$ cat config.mk
export PLATFORM = asap7
export DESIGN_NAME = max_value_report_sequencer
export DESIGN_NICKNAME = d
export VERILOG_FILES = /design/src/rtl/max_value_report_sequencer_pkg.sv /design/src/rtl/max_value_report_sequencer_cmd_decode.sv /design/src/rtl/max_value_report_sequencer.sv
export SDC_FILE = /design/constraint.sdc
export NUM_CORES = 1
export LEC_CHECK = 0
export BUFFER_PORTS_ARGS = -buffer_cell BUFx3_ASAP7_75t_R
export CELL_PAD_IN_SITES_DETAIL_PLACEMENT = 1
export CELL_PAD_IN_SITES_GLOBAL_PLACEMENT = 2
export CORE_UTILIZATION = 33
export CORNER = BC
export CTS_CLUSTER_SIZE = 30
export DETAILED_ROUTE_END_ITERATION = 12
export MAX_ROUTING_LAYER = M5
export PLACE_DENSITY_LB_ADDON = 0.1
export SKIP_CTS_REPAIR_TIMING = 1
export SLEW_MARGIN = 20
export SYNTH_ARGS = -nofsm -noshare
export SYNTH_HDL_FRONTEND = slang
export SYNTH_HIERARCHICAL = 1
export SYNTH_MINIMUM_KEEP_SIZE = 0
export SYNTH_SLANG_ARGS = --single-unit
$ cat constraint.sdc
# times in ps, capacitances in fF
create_clock -name clk -period 370 [get_ports clk]
set_clock_uncertainty 15 [all_clocks]
set_input_delay 74 -clock clk [delete_from_list [all_inputs] [get_ports clk]]
set_output_delay 74 -clock clk [all_outputs]
set_load 1 [all_outputs]
$ cat src/rtl/max_value_report_sequencer_pkg.sv
// Shared definitions for the max-value report sequencer: command and opcode bytes,
// FSM state encoding and the three-byte report frame layout.
package max_value_report_sequencer_pkg;

    localparam logic [7:0] CMD_CH1 = 8'h31;
    localparam logic [7:0] CMD_CH2 = 8'h32;
    localparam logic [7:0] CMD_CH3 = 8'h33;
    localparam logic [7:0] CMD_CH4 = 8'h34;

    localparam logic [7:0] OP_CH1 = 8'h41;
    localparam logic [7:0] OP_CH2 = 8'h42;
    localparam logic [7:0] OP_CH3 = 8'h43;
    localparam logic [7:0] OP_CH4 = 8'h44;

    localparam int FRAME_LEN = 3;

    typedef enum logic [2:0] {
        ST_IDLE   = 3'd0,
        ST_SETTLE = 3'd1,
        ST_SEND   = 3'd2,
        ST_ACCEPT = 3'd3,
        ST_DRAIN  = 3'd4,
        ST_ABORT  = 3'd5
    } state_t;

    // Byte idx of the report frame: opcode, then the 10-bit snapshot MSB-first.
    function automatic logic [7:0] frame_byte(input logic [1:0] idx,
                                              input logic [7:0] opcode,
                                              input logic [9:0] snap);
        case (idx)
            2'd0:    frame_byte = opcode;
            2'd1:    frame_byte = {6'b0, snap[9:8]};
            default: frame_byte = snap[7:0];
        endcase
    endfunction

endpackage

$ cat src/rtl/max_value_report_sequencer_cmd_decode.sv
// Combinational decoder: received byte -> {valid, channel, opcode}.
module cmd_decode
    import max_value_report_sequencer_pkg::*;
(
    input  logic [7:0] rx_byte,
    output logic       valid,
    output logic [2:0] channel,
    output logic [7:0] opcode
);

    always_comb begin
        valid   = 1'b0;
        channel = 3'd0;
        opcode  = 8'h00;
        case (rx_byte)
            CMD_CH1: begin valid = 1'b1; channel = 3'd1; opcode = OP_CH1; end
            CMD_CH2: begin valid = 1'b1; channel = 3'd2; opcode = OP_CH2; end
            CMD_CH3: begin valid = 1'b1; channel = 3'd3; opcode = OP_CH3; end
            CMD_CH4: begin valid = 1'b1; channel = 3'd4; opcode = OP_CH4; end
            default: ;
        endcase
    end

endmodule

$ cat src/rtl/max_value_report_sequencer.sv
// Turns UART channel commands into 3-byte max-value reports: select the cache channel,
// let it settle, snapshot the peak and hand the frame byte-by-byte to the transmitter.
module max_value_report_sequencer
    import max_value_report_sequencer_pkg::*;
#(
    parameter int SETTLE_CYCLES = 4,
    parameter int TX_TIMEOUT    = 65535
) (
    input  logic       clk,
    input  logic       reset_b,
    input  logic [7:0] rx_data,
    input  logic       rx_ready,
    input  logic [9:0] max_value,
    output logic [2:0] chan_sel,
    output logic [7:0] tx_data,
    output logic       tx_en,
    input  logic       tx_ready,
    output logic       busy,
    output logic       cmd_err,
    output logic       overflow,
    output logic       timeout_err
);

    localparam logic [15:0] SETTLE_LAST  = 16'(SETTLE_CYCLES - 1);
    localparam logic [15:0] TIMEOUT_LAST = 16'(TX_TIMEOUT - 1);
    localparam logic [1:0]  LAST_IDX     = 2'(FRAME_LEN - 1);

    state_t      state, state_nxt;
    logic [1:0]  rst_sync;
    logic        run;
    logic        rx_vld_p0;
    logic [7:0]  rx_byte_p0;
    logic        dec_valid;
    logic [2:0]  dec_ch;
    logic [7:0]  dec_op;
    logic        rx_cmd;
    logic        pend_vld;
    logic [2:0]  pend_ch;
    logic [7:0]  pend_op;
    logic [7:0]  cur_op;
    logic [9:0]  snapshot;
    logic [1:0]  idx;
    logic [15:0] cnt;
    logic        settle_done;
    logic        tx_expired;

    // Reset release is re-timed to clk; the FSM stays idle until run rises.
    always_ff @(posedge clk or negedge reset_b) begin
        if (!reset_b) rst_sync <= 2'b00;
        else          rst_sync <= {rst_sync[0], 1'b1};
    end
    assign run = rst_sync[1];

    // Stage p0: register the received strobe/byte before decoding
    always_ff @(posedge clk or negedge reset_b) begin
        if (!reset_b)  rx_vld_p0 <= 1'b0;
        else           rx_vld_p0 <= rx_ready & run;
    end

    always_ff @(posedge clk) begin
        rx_byte_p0 <= rx_data;
    end

    cmd_decode u_cmd_decode (
        .rx_byte (rx_byte_p0),
        .valid   (dec_valid),
        .channel (dec_ch),
        .opcode  (dec_op)
    );

    assign rx_cmd      = rx_vld_p0 & dec_valid;
    assign settle_done = (cnt == SETTLE_LAST);
    assign tx_expired  = (cnt == TIMEOUT_LAST);

    // FSM state register
    always_ff @(posedge clk or negedge reset_b) begin
        if (!reset_b)  state <= ST_IDLE;
        else if (!run) state <= ST_IDLE;
        else           state <= state_nxt;
    end

    // FSM next state
    always_comb begin
        state_nxt = state;
        case (state)
            ST_IDLE:   if (pend_vld || rx_cmd) state_nxt = ST_SETTLE;
            ST_SETTLE: if (settle_done) state_nxt = ST_SEND;
            ST_SEND: begin
                if (!tx_ready)       state_nxt = ST_ACCEPT;
                else if (tx_expired) state_nxt = ST_ABORT;
            end
            ST_ACCEPT: begin
                if (tx_ready)        state_nxt = ST_DRAIN;
                else if (tx_expired) state_nxt = ST_ABORT;
            end
            ST_DRAIN:  state_nxt = (idx == LAST_IDX) ? ST_IDLE : ST_SEND;
            ST_ABORT:  state_nxt = ST_IDLE;
            default:   state_nxt = ST_IDLE;
        endcase
    end

    // FSM outputs
    always_comb begin
        tx_en       = (state == ST_SEND);
        busy        = (state != ST_IDLE);
        timeout_err = (state == ST_ABORT);
        cmd_err     = rx_vld_p0 & ~dec_valid;
    end

    // Datapath: pending slot, channel select, counters, snapshot and tx byte.
    // While run is low the FSM is pinned to IDLE and rx_cmd is low, so nothing here moves.
    always_ff @(posedge clk or negedge reset_b) begin
        if (!reset_b) begin
            pend_vld <= 1'b0;
            pend_ch  <= 3'd0;
            pend_op  <= 8'h00;
            overflow <= 1'b0;
            chan_sel <= 3'd0;
            cur_op   <= 8'h00;
            snapshot <= 10'd0;
            idx      <= 2'd0;
            cnt      <= 16'd0;
            tx_data  <= 8'h00;
        end else begin
            // A command is only started directly when IDLE has nothing pending
            if (rx_cmd && !(state == ST_IDLE && !pend_vld)) begin
                pend_vld <= 1'b1;
                pend_ch  <= dec_ch;
                pend_op  <= dec_op;
                if (pend_vld && state != ST_IDLE) overflow <= 1'b1;
            end else if (state == ST_IDLE && pend_vld) begin
                pend_vld <= 1'b0;
            end

            case (state)
                ST_IDLE: begin
                    cnt <= 16'd0;
                    if (pend_vld) begin
                        chan_sel <= pend_ch;
                        cur_op   <= pend_op;
                    end else if (rx_cmd) begin
                        chan_sel <= dec_ch;
                        cur_op   <= dec_op;
                    end
                end
                ST_SETTLE: begin
                    if (settle_done) begin
                        snapshot <= max_value;
                        idx      <= 2'd0;
                        cnt      <= 16'd0;
                        tx_data  <= cur_op;
                    end else begin
                        cnt <= cnt + 16'd1;
                    end
                end
                ST_SEND: begin
                    if (!tx_ready)       cnt      <= 16'd0;
                    else if (tx_expired) chan_sel <= 3'd0;
                    else                 cnt      <= cnt + 16'd1;
                end
                ST_ACCEPT: begin
                    if (tx_ready)        cnt      <= 16'd0;
                    else if (tx_expired) chan_sel <= 3'd0;
                    else                 cnt      <= cnt + 16'd1;
                end
                ST_DRAIN: begin
                    if (idx == LAST_IDX) begin
                        chan_sel <= 3'd0;
                    end else begin
                        idx     <= idx + 2'd1;
                        cnt     <= 16'd0;
                        tx_data <= frame_byte(idx + 2'd1, cur_op, snapshot);
                    end
                end
                default: chan_sel <= 3'd0;
            endcase
        end
    end

endmodule

==> results.rst, run 1 <==
.. list-table::
   :header-rows: 1

   * - Metric
     - Value
   * - Outcome
     - finished, final reports clean
   * - Largest net degree at the start of global routing
     - 67
   * - Count of cells along the worst hold path
     - 1
   * - CTS tree
     - done
   * - Area used by multi-input combinational logic
     - roughly 25 um2
   * - Category of the critical setup timing path
     - reg -> out
   * - Die Y
     - 15.1 um
   * - Initial Util
     - between 30% and 40%
   * - Parity-gate share of the synthesized area counting xor and xnor cells
     - around 2.5%
   * - Overall via count from detail_route
     - approximately 3600
   * - Share of the cycle needed by the critical path after routing
     - 79.4%
   * - H-tree Lvls
     - 3
   * - Final GP Congestion
     - between 0.5 and 0.6
   * - Latest clock arrival within the worst-skew pair
     - around 48 ps
   * - Flip-flop and latch count after synthesis
     - between 70 and 80
   * - Number of warnings reported in the yosys synthesis log
     - 33
   * - Number of filler instances in the final layout
     - between 900 and 1000
   * - Share of the synthesized area in compound gates (AO/OA/AOI/OAI)
     - about a fifth
   * - Maximum buffer depth of the clock tree
     - 2
   * - Max cap viols
     - 0
   * - Net Sw Power
     - around 160 uW
   * - Critical path endpoint category
     - output port
   * - DR iter-0 viols
     - approximately 110
   * - Vias per cell
     - between 6 and 7
   * - Final Hold Viols
     - 0
   * - Drt pass-1 iters
     - 4
   * - Worst Tran Pin Value
     - about 160 ps
   * - Relative contribution of combinational cells to total power
     - roughly an eighth
   * - Average detailed-routed wire length per instance
     - ~2 um
   * - Sequential power share
     - between 40 and 50%
   * - Crit Path Max Fanout
     - 11
   * - Unrepaired setup endpoints after global routing
     - false
   * - Port bufs
     - 37
   * - Minimum clock period after layout
     - a little under 300 ps
   * - Power density cells
     - 8270 nW/um2
   * - Headroom to the max-slew limit
     - 48.7%
   * - Chip width
     - ~15 um
   * - Fraction of final layout cells sized beyond drive strength 1
     - between 30% and 40%
   * - Via count of the first global-routing pass
     - 3469
   * - DRC violations left
     - 0
   * - Number of buffers created by CTS
     - 9
   * - Final worst-path setup slack
     - approximately 76 ps
   * - Antenna diode count
     - 0
   * - CORE AREA
     - 169 um2
   * - Path depth of the worst reg2reg path
     - 3
   * - Required arrival time at the worst endpoint
     - around 280 ps
   * - Synth-to-layout area growth
     - 15.4%
   * - Internal Power
     - ~380 uW
   * - Count of endpoints failing setup in the final report
     - 0
   * - Sequential cell area
     - roughly 27 um2
   * - Average instance area after synthesis
     - roughly 0.15 um2
   * - Leak Pwr
     - between 0.03 and 0.04 uW
   * - IO Pins
     - 38
   * - Adder and majority cell fraction of the synthesized area
     - less than 1%
   * - Total power
     - ~540 uW
   * - Type of the worst min-delay path
     - in -> reg
   * - Total half-perimeter wirelength after legalization and detailed placement
     - just over 800 um
   * - Final WL
     - 1120 um
   * - Nets
     - 494
   * - First-pass GRT wire length
     - about 1800 um
   * - Final count of pins violating max slew
     - 0
   * - CTS Root Buffer Type
     - BUFx4
   * - Syn Inst Count
     - 381
   * - Remaining antenna violation count
     - 0
   * - Dominant combinational cell family by area after synthesis
     - compound AO/OA/AOI/OAI gates
   * - Number of different library cells in the post-synthesis netlist
     - 38
   * - Post-Syn Area
     - approximately 57 um2
   * - Num Clock Sinks
     - 74
   * - Data arrival time of the critical path
     - about 200 ps
   * - Num rows
     - between 40 and 50
   * - Clock power share
     - between 40% and 50%
   * - Critical path launch point type
     - flip-flop
   * - Proportion of total power due to net switching
     - between 20 and 30%
   * - Synthesized-area fraction occupied by and/or/nand/nor cells
     - 20.3%
   * - Placement Setup Slack
     - ~100 ps
   * - Overflow after GRT
     - 0
   * - Max rail drop VDD
     - approximately 2.4 mV
   * - Overall Global Routing Usage
     - a little over 8%
   * - Sequential fraction of the synthesis area
     - between 40% and 50%
   * - Clock transition at the registers of the reported paths
     - around 18 ps
   * - Highest achievable clock rate
     - 3.40 GHz
   * - Setup tns final
     - 0 ps
   * - Overall die area
     - 229 um2
## worst paths after layout
check	startpoint	end	slack, ps
setup reg to reg	state[1]$_DFFE_PN0P_	pend_op[3]$_DFFE_PN0P_	97
setup / recovery	state[1]$_DFFE_PN0P_	busy	76
hold reg to reg	rst_sync[0]$_DFF_PN0_	rst_sync[1]$_DFF_PN0_	14
max in group asynchronous	reset_b	pend_op[6]$_DFFE_PN0P_	264
hold / removal	rx_data[3]	rx_byte_p0[3]$_DFF_P_	8
min in group asynchronous	reset_b	snapshot[2]$_DFFE_PN0P_	35
## worst max-delay path, cell delays in order, from the launching register on
cell         delay [ps]
DFFASRHQNx1          73
AND3x1               50
INVx2                14
BUFx3                16
## cell usage after synthesis
cell type     n  area, um2
AND2x2       15       1.31
AND3x1       19       1.66
AND3x2        3      0.306
AND4x1        7      0.714
AND4x2        1      0.117
AND5x1        1      0.117
AND5x2        2      0.583
AO21x1       23       2.01
AO21x2        2      0.204
AOI211x1      3      0.525
AOI21x1      19       2.22
BUFx2        16       1.17
BUFx3         6      0.525
BUFx4f        1      0.117
BUFx6f        5      0.729
DFFASRHQNx1  66       25.0
DFFHQNx1      8       2.33
INVx1        38       1.66
INVx2         1     0.0583
MAJx2         1      0.131
NAND2x1      29       2.54
NAND2x2       1      0.146
NAND3x1       2      0.321
NOR2x1       19       1.66
NOR3x1        1      0.160
OA211x2      19       2.22
OA21x2       22       2.25
OA22x2        8       1.17
OAI21x1      12       1.40
OR2x2         5      0.437
OR3x1         6      0.525
OR3x2         1      0.102
OR4x1         5      0.510
OR5x1         3      0.350
TIEHIx1       1     0.0437
TIELOx1       1     0.0437
XNOR2x2       7       1.12
XOR2x2        2      0.321
## area by class of cell
class,count,area share (%)
Tie cell,71,4.74
Tap cell,96,4.27
Clock buffer,14,2.85
Clock inverter,2,0.267
Inverter,39,2.62
Multi-Input combinational cell,238,38.3
Sequential cell,74,41.7
Timing Repair Buffer,39,5.20
## power by group through the flow
stage                     Clock (uW)  Combinational [uW]  Sequential, uW
after floorplan                    0                45.5             232
after global placement             0                71.6             236
after detailed placement           0                72.1             236
after CTS                        247                72.2             230
after global routing             257                75.9             231
final                            241                71.3             230
## state kept, by name, summed over array words and instances, names as in the netlist, 2 cells and up
register,flops
state,3
cnt,16
rst_sync,2
rx_byte_p0,8
cur_op,8
chan_sel,3
idx,2
pend_op,8
tx_data,8
snapshot,10
pend_ch,3
## through the flow
stage	std cells	hold slack (ps)	cell area [um2]	util (%)
floorplan	450	15.8	59.8	-
global placement	557	16.5	63.5	37.5
detailed placement	557	16.9	63.5	37.5
CTS	573	5.93	65.6	38.7
global route	573	3.71	65.6	38.7
finish	573	8.34	65.6	38.7
## routing by layer
metal	part of all wire, %	routed length [um]	track usage (%)
M7	0	0	-
M6	0	0	-
M5	3.4	38	2.42
M4	4.3	48	1.70
M3	47	528	11.8
M2	45	503	14.9
## cell families (layout without fill, tap and decap cells)
| logic type | after synthesis | after routing |
|---|---|---|
| adder cells (fa/ha/maj) | 1 | 1 |
| AO/OA/AOI/OAI | 108 | 108 |
| AND/OR/NAND/NOR | 120 | 120 |
| other | 2 | 71 |
| XOR/XNOR | 9 | 9 |
| buffers and inverters | 67 | 94 |
| flip-flops | 74 | 74 |
## layout by cell type (no fill, tap or decap), types with 2 or more instances in the layout
cell type     n
TIELOx1       4
BUFx12        3
AOI211x1      3
NAND2x1      29
OA211x2      19
BUFx4         9
NOR2x1       19
AO21x1       23
INVx1        38
AND3x1       19
XNOR2x2       7
OR2x2         5
OR3x1         6
TIEHIx1      67
AOI21x1      19
AND5x2        2
BUFx3        39
NAND3x1       2
OA21x2       22
AND3x2        3
AND2x2       15
OAI21x1      12
OA22x2        8
AO21x2        2
XOR2x2        2
AND4x1        7
OR5x1         3
OR4x1         5
DFFASRHQNx1  66
DFFHQNx1      8
Note: power is estimated with default switching activity, not from simulation.
==> run 2: changes to the inputs <==
Clock period 370 ps to 280 ps, I/O delays scaled along.
==> run 2 against run 1 <==
Worst setup slack worse by 63 ps. First-iteration DRC count fell by 25%. Sequential share of layout area fell by 0.99 points. Highest routed layer unchanged. Total power is 23% higher.
==> results.rst, run 2 (same netlist as run 1, synthesis figures left out) <==
.. list-table::
   :header-rows: 1

   * - Metric
     - Value
   * - Total half-perimeter wirelength after legalization and detailed placement
     - 827 um (+0.76%)
   * - Total M3 wirelength after detailed routing
     - 559 um (+5.9%)
   * - End of the worst register-to-register path
     - pend_op[7]$_DFFE_PN0P_
   * - Num Clock Sinks
     - 74 (unchanged)
   * - H-tree Lvls
     - 3 (unchanged)
   * - Startpoint of the lowest-slack register-to-register path
     - rx_byte_p0[7]$_DFF_P_
   * - Num rows
     - 48 (unchanged)
   * - Initial Util
     - 33.5% (unchanged)
   * - Most numerous cell on the critical path
     - BUFx3
   * - Clock transition at the registers of the reported paths
     - 18 ps (about the same)
   * - Unrepaired setup endpoints after global routing
     - false
   * - Highest achievable clock rate
     - between 3 and 4 GHz
   * - Max rail drop VDD
     - 2.88 mV (+20%)
   * - Critical path launch point type
     - flip-flop
   * - Final count of pins violating max slew
     - 0 (unchanged)
   * - Hold path startpoint
     - max_value[3]
   * - Routed length on M2
     - 492 um (-2.2%)
   * - Registers with the most flip-flops
     - cnt (16), snapshot (10)
   * - Die Y
     - 15.1 um (unchanged)
   * - Antenna diode count
     - 0 (unchanged)
   * - M4 WL post-DR
     - 51 um (+6.3%)
   * - Setup tns final
     - 0 ps (unchanged)
   * - Required arrival time at the worst endpoint
     - 209 ps (-72 ps)
   * - Path depth of the worst reg2reg path
     - 9 (+6)
   * - Count of cells along the worst hold path
     - 2 (+1)
   * - Worst Tran Pin Value
     - 181 ps (+17.2 ps)
   * - Latest clock arrival within the worst-skew pair
     - 48 ps (about the same)
   * - Share of the cycle needed by the critical path after routing
     - roughly 95%
   * - Final GP Congestion
     - 0.558 (-6.2%)
   * - Power density cells
     - 9930 nW/um2 (+20%)
   * - Outcome
     - finished, final reports clean
   * - Number of buffers created by CTS
     - 9 (unchanged)
   * - Inst Count DP
     - 561 (+0.72%)
   * - CTS Root Buffer Type
     - BUFx4
   * - Overall Global Routing Usage
     - 8.16% (-0.018 points)
   * - Count of endpoints failing setup in the final report
     - 0 (unchanged)
   * - IO Pins
     - 38 (unchanged)
   * - Overall via count from detail_route
     - 3761 (+3.8%)
   * - Net Sw Power
     - 218 uW (+39%)
   * - CORE AREA
     - 169 um2 (unchanged)
   * - Largest net degree at the start of global routing
     - 67 (unchanged)
   * - Most used cells in the layout excluding fill and tap cells
     - TIEHIx1, DFFASRHQNx1, BUFx3, INVx1, NAND2x1
   * - Cell breakdown of the critical path
     - BUFx3 > AND3x1 > INVx2 > BUFx3
   * - Final WL
     - 1140 um (+1.6%)
   * - Average detailed-routed wire length per instance
     - 1.90 um (-2.5%)
   * - Leak Pwr
     - 0.0335 uW (+3.0%)
   * - First-pass GRT wire length
     - 1800 um (+0.28%)
   * - Clock power share
     - 39.5% (-4.9 points)
   * - Synth-to-layout area growth
     - 18.2%
   * - Drt pass-1 iters
     - 3 (-1)
   * - Sequential power share
     - 45.5% (+3.1 points)
   * - Via count of the first global-routing pass
     - 3529 (+1.7%)
   * - Type of the worst min-delay path
     - in -> reg
   * - Proportion of total power due to net switching
     - 32.7% (+3.7 points)
   * - Critical path endpoint category
     - output port
   * - DR iter-0 viols
     - 84 (-25%)
   * - Fraction of final layout cells sized beyond drive strength 1
     - 33.7% (+3.3 points)
   * - Largest register FFs
     - 16 (unchanged)
   * - Highest metal layer used by the detailed router
     - M5
   * - Count of placed standard cells in the final layout, fillers left out
     - 597 (+4.2%)
   * - Headroom to the max-slew limit
     - 43.4% (-5.4 points)
   * - Leading cell type in the layout, fill and taps excluded
     - TIEHIx1
   * - Relative contribution of combinational cells to total power
     - 15.0% (+1.8 points)
   * - Vias per cell
     - 6.30 (-0.36%)
   * - Chip width
     - 15.1 um (unchanged)
   * - Minimum clock period after layout
     - ~270 ps
   * - Remaining antenna violation count
     - 0 (unchanged)
   * - End point of the worst hold path
     - snapshot[3]$_DFFE_PN0P_
   * - Internal Power
     - 449 uW (+17%)
   * - Reg-to-reg setup timing slack
     - 44 ps (-53 ps)
   * - Nets
     - 518 (+4.9%)
   * - Overall die area
     - 229 um2 (unchanged)
   * - Final Hold Viols
     - 0 (unchanged)
   * - Maximum buffer depth of the clock tree
     - 2 (unchanged)
   * - Data arrival time of the critical path
     - 195 ps (-9 ps)
   * - CTS tree
     - done
   * - Port bufs
     - 37 (unchanged)
   * - Category of the critical setup timing path
     - reg -> out
   * - Register with the most flip-flops
     - cnt
   * - DRC violations left
     - 0 (unchanged)
   * - Overflow after GRT
     - 0 (unchanged)
   * - Largest incremental delay on the critical path
     - 44 ps (-28 ps)
   * - Crit Path Max Fanout
     - 16 (+5)
   * - Standard cell with the maximum stage delay on the critical path
     - DFFASRHQNx1
   * - Max cap viols
     - 0 (unchanged)
## run 2: per-layer routing
metal | up-vias | global-route usage (%)
M1 | 1451 | -
M2 | 2177 | 14.5
M3 | 103 | 12.3
M4 | 30 | 1.70
M5 | 0 | 2.13
M6 | 0 | -
M7 | - | -
## run 2: worst max path at each step
stage                                     start                     end  slack (ps)  depth (start not counted)
after floorplan           rx_byte_p0[7]$_DFF_P_  pend_op[0]$_DFFE_PN0P_          58                          9
after global placement    rx_byte_p0[7]$_DFF_P_  pend_op[7]$_DFFE_PN0P_          49                          9
after detailed placement  rx_byte_p0[7]$_DFF_P_  pend_op[7]$_DFFE_PN0P_          47                          9
after CTS                  state[2]$_DFFE_PN0P_                    busy          11                          4
after global routing       state[2]$_DFFE_PN0P_                    busy           5                          4
final                      state[2]$_DFFE_PN0P_                    busy          14                          4
## run 2: cell type report
| class | instances | area, um2 |
|---|---|---|
| clock buffers | 11 | 1.17 |
| clock inverters | 5 | 0.656 |
| fillers | 1019 | 102 |
| inverters | 39 | 1.72 |
| multi-input cells | 238 | 25.1 |
| flip-flops and latches | 74 | 27.4 |
| well taps | 96 | 2.80 |
| tie cells | 71 | 3.11 |
| repair buffers | 63 | 5.22 |
## run 2: through the flow
step | util [%] | total power (uW) | hold WS, ps | setup WS, ps | area, um2
after floorplan | - | 367 | 15.8 | 58.4 | 59.8
after detailed placement | 37.7 | 407 | 16.5 | 47.2 | 63.9
after global placement | 37.7 | 407 | 16.3 | 49.5 | 63.9
final | 39.6 | 667 | 3.48 | 13.7 | 67.1
after global routing | 39.6 | 693 | 0.466 | 4.99 | 67.1
after CTS | 38.8 | 669 | -12.1 | 11.2 | 65.7
## run 2: worst max-delay path: cells and delay by family (launching register included)
| family | cells | cell delay (ps) |
|---|---|---|
| flops | 1 | 44 |
| simple gates | 1 | 43 |
| buf+inv | 3 | 58 |
## run 2: power groups by stage
| stage | Combinational, uW | Clock, uW | Sequential, uW |
|---|---|---|---|
| floorplan | 60.1 | 0 | 307 |
| global placement | 94.8 | 0 | 312 |
| detailed placement | 95.0 | 0 | 312 |
| CTS | 95.2 | 270 | 304 |
| global route | 107 | 282 | 305 |
| finish | 100 | 263 | 303 |
==> run 3: changes to the inputs <==
Settings changed: CORE_UTILIZATION 33 to 30, SKIP_LAST_GASP from default to 1.
==> run 3 against run 2 <==
Global-route usage down 0.37 points. Die area increased by 8.7%. Final cell count grew 1.3%. Clock power up 15%. Sequential cell count stayed put. Total power is 6.3% higher. Sequential power about the same. Non-clock buffer count increased by 4. Largest cell class unchanged.
==> results.rst, run 3 (same netlist as run 1, synthesis figures left out) <==
.. list-table::
   :header-rows: 1

   * - Metric
     - Value
   * - Register with the most flip-flops
     - cnt
   * - Unrepaired setup endpoints after global routing
     - false
   * - Type of the worst min-delay path
     - in -> reg
   * - Internal Power
     - 491 uW (+9.3%)
   * - Overall via count from detail_route
     - 3704 (-1.5%)
   * - DR iter-0 viols
     - 89 (+6.0%)
   * - CORE AREA
     - 185 um2 (+9.3%)
   * - End point of the worst hold path
     - snapshot[8]$_DFFE_PN0P_
   * - First-pass GRT wire length
     - 1850 um (+2.8%)
   * - Final worst-path setup slack
     - 13.7 ps (-0.00830 ps)
   * - Die Y
     - 15.8 um (+4.2%)
   * - Path depth of the worst reg2reg path
     - 9 (unchanged)
   * - DRC violations left
     - 0 (unchanged)
   * - Power density cells
     - 10400 nW/um2 (+5.2%)
   * - Critical path launch point type
     - flip-flop
   * - Count of endpoints failing setup in the final report
     - 0 (unchanged)
   * - Highest metal layer used by the detailed router
     - M5
   * - Top delay family on crit path
     - buffers and inverters
   * - Clock power share
     - 42.8% (+3.3 points)
   * - Synth-to-layout area growth
     - 19.4%
   * - Nets
     - 522 (+0.77%)
   * - Clock transition at the registers of the reported paths
     - 18 ps (about the same)
   * - Via count of the first global-routing pass
     - 3505 (-0.68%)
   * - Leak Pwr
     - 0.0339 uW (+1.2%)
   * - Final GP Congestion
     - 0.576 (+3.1%)
   * - IO Pins
     - 38 (unchanged)
   * - Reg-to-reg setup timing slack
     - 41 ps (-3 ps)
   * - Required arrival time at the worst endpoint
     - 209 ps (about the same)
   * - Largest register FFs
     - 16 (unchanged)
   * - Initial Util
     - 30.7% (-2.9 points)
   * - Vias per cell
     - 6.12 (-2.8%)
   * - Overflow after GRT
     - 0 (unchanged)
   * - Crit Path Max Fanout
     - 16 (unchanged)
   * - Setup tns final
     - 0 ps (unchanged)
   * - Final count of pins violating max slew
     - 0 (unchanged)
   * - Port bufs
     - 37 (unchanged)
   * - Largest net degree at the start of global routing
     - 67 (unchanged)
   * - Total half-perimeter wirelength after legalization and detailed placement
     - 846 um (+2.3%)
   * - CTS tree
     - done
   * - Final WL
     - 1170 um (+2.6%)
   * - Overall die area
     - 248 um2 (+8.7%)
   * - Count of cells along the worst hold path
     - 2 (unchanged)
   * - Routed length on M2
     - 530 um (+7.7%)
   * - Cell breakdown of the critical path
     - BUFx3 > AND3x1 > INVx2 > BUFx3
   * - CTS Root Buffer Type
     - BUFx4
   * - Tightest hold margin
     - 4.34 ps (+0.864 ps)
   * - H-tree Lvls
     - 3 (unchanged)
   * - Proportion of total power due to net switching
     - 30.8% (-1.9 points)
   * - End of the worst register-to-register path
     - pend_op[5]$_DFFE_PN0P_
   * - Chip width
     - 15.8 um (+4.2%)
   * - Overall Global Routing Usage
     - 7.78% (-0.37 points)
   * - Largest incremental delay on the critical path
     - 44 ps (about the same)
   * - Registers with the most flip-flops
     - cnt (16), snapshot (10)
   * - Net Sw Power
     - 218 uW (about the same)
   * - Hold path startpoint
     - max_value[8]
   * - Antenna diode count
     - 0 (unchanged)
   * - Sequential power share
     - 42.8% (-2.7 points)
   * - Category of the critical setup timing path
     - reg -> out
   * - Standard cell with the maximum stage delay on the critical path
     - DFFASRHQNx1
   * - Max rail drop VDD
     - 2.89 mV (+0.57%)
   * - M4 WL post-DR
     - 55 um (+7.8%)
   * - Remaining antenna violation count
     - 0 (unchanged)
   * - Num Clock Sinks
     - 74 (unchanged)
   * - Total M3 wirelength after detailed routing
     - 551 um (-1.4%)
   * - Outcome
     - finished, final reports clean
   * - Fraction of final layout cells sized beyond drive strength 1
     - 34.3% (+0.52 points)
   * - Total power
     - 709 uW (+6.3%)
   * - Share of the cycle needed by the critical path after routing
     - 95.1% (about the same)
   * - Most used cells in the layout excluding fill and tap cells
     - TIEHIx1, DFFASRHQNx1, BUFx3, INVx1, NAND2x1
   * - Relative contribution of combinational cells to total power
     - 14.4% (-0.6 points)
   * - Num rows
     - 50 (+4.2%)
   * - Headroom to the max-slew limit
     - 48.1% (+4.8 points)
   * - Data arrival time of the critical path
     - 195 ps (about the same)
   * - Placement Setup Slack
     - 45.8 ps (-1.43 ps)
   * - Critical Path Stages
     - 4 (unchanged)
   * - Drt pass-1 iters
     - 3 (unchanged)
   * - Highest achievable clock rate
     - 3.75 GHz (about the same)
   * - Startpoint of the lowest-slack register-to-register path
     - rx_byte_p0[7]$_DFF_P_
   * - Critical path endpoint category
     - output port
   * - Leading cell type in the layout, fill and taps excluded
     - TIEHIx1
   * - Most numerous cell on the critical path
     - BUFx3
   * - Minimum clock period after layout
     - 266 ps (+0.00830 ps)
   * - Share of the core filled with cells
     - 36.6% (-3.0 points)
   * - Final Hold Viols
     - 0 (unchanged)
   * - Maximum buffer depth of the clock tree
     - 2 (unchanged)
   * - Latest clock arrival within the worst-skew pair
     - 48 ps (about the same)
   * - Average detailed-routed wire length per instance
     - 1.93 um (+1.2%)
   * - Bufs and invs on worst path
     - 3 (unchanged)
   * - Number of buffers created by CTS
     - 9 (unchanged)
   * - Worst Tran Pin Value
     - 166 ps (-15.2 ps)
   * - Max cap viols
     - 0 (unchanged)
==> run 3: cell count changes in the layout (fill, tap and decap cells not counted) <==
cell    change
INVx4       +1
BUFx12      +2
INVx3       -1
INVx5       -1
BUFx2       +4
BUFx3       -1
==> run 3: routing by layer <==
| layer | vias up | GRT usage [%] |
|---|---|---|
| M7 | - | - |
| M6 | 0 | - |
| M5 | 0 | 1.71 |
| M4 | 33 | 2.00 |
| M3 | 87 | 11.3 |
| M2 | 2125 | 14.3 |
| M1 | 1459 | - |
==> run 3: worst max path at each step <==
| stage | from | to | slack [ps] |
|---|---|---|---|
| after global placement | rx_byte_p0[7]$_DFF_P_ | pend_op[4]$_DFFE_PN0P_ | 48 |
| after floorplan | rx_byte_p0[7]$_DFF_P_ | pend_op[0]$_DFFE_PN0P_ | 58 |
| after CTS | state[2]$_DFFE_PN0P_ | busy | 11 |
| after global routing | state[2]$_DFFE_PN0P_ | busy | 3 |
| after detailed placement | rx_byte_p0[7]$_DFF_P_ | pend_op[4]$_DFFE_PN0P_ | 46 |
| final | state[2]$_DFFE_PN0P_ | busy | 14 |
==> run 3: final cells by class <==
| type | count | area, um2 |
|---|---|---|
| fill | 1070 | 117 |
| sequential | 74 | 27.4 |
| multi-input combinational | 238 | 25.1 |
| timing repair buffer | 67 | 5.50 |
| tie | 71 | 3.11 |
| tap | 100 | 2.92 |
| inverter | 39 | 1.72 |
| clock buffer | 12 | 1.56 |
| clock inverter | 4 | 0.569 |
==> run 3: through the flow <==
stage	instances	instance area, um2
2_1_floorplan	450	59.8
3_3_place_gp	564	63.9
3_5_place_dp	564	63.9
4_1_cts	580	66.0
5_1_grt	605	67.8
6_report	605	67.8
==> run 3: power groups by stage <==
| stage | clock network [uW] | logic, uW | registers, uW |
|---|---|---|---|
| floorplan | 0 | 60.1 | 307 |
| global placement | 0 | 95.3 | 312 |
| detailed placement | 0 | 95.6 | 312 |
| CTS | 311 | 95.8 | 304 |
| global route | 327 | 109 | 305 |
| finish | 303 | 102 | 303 |
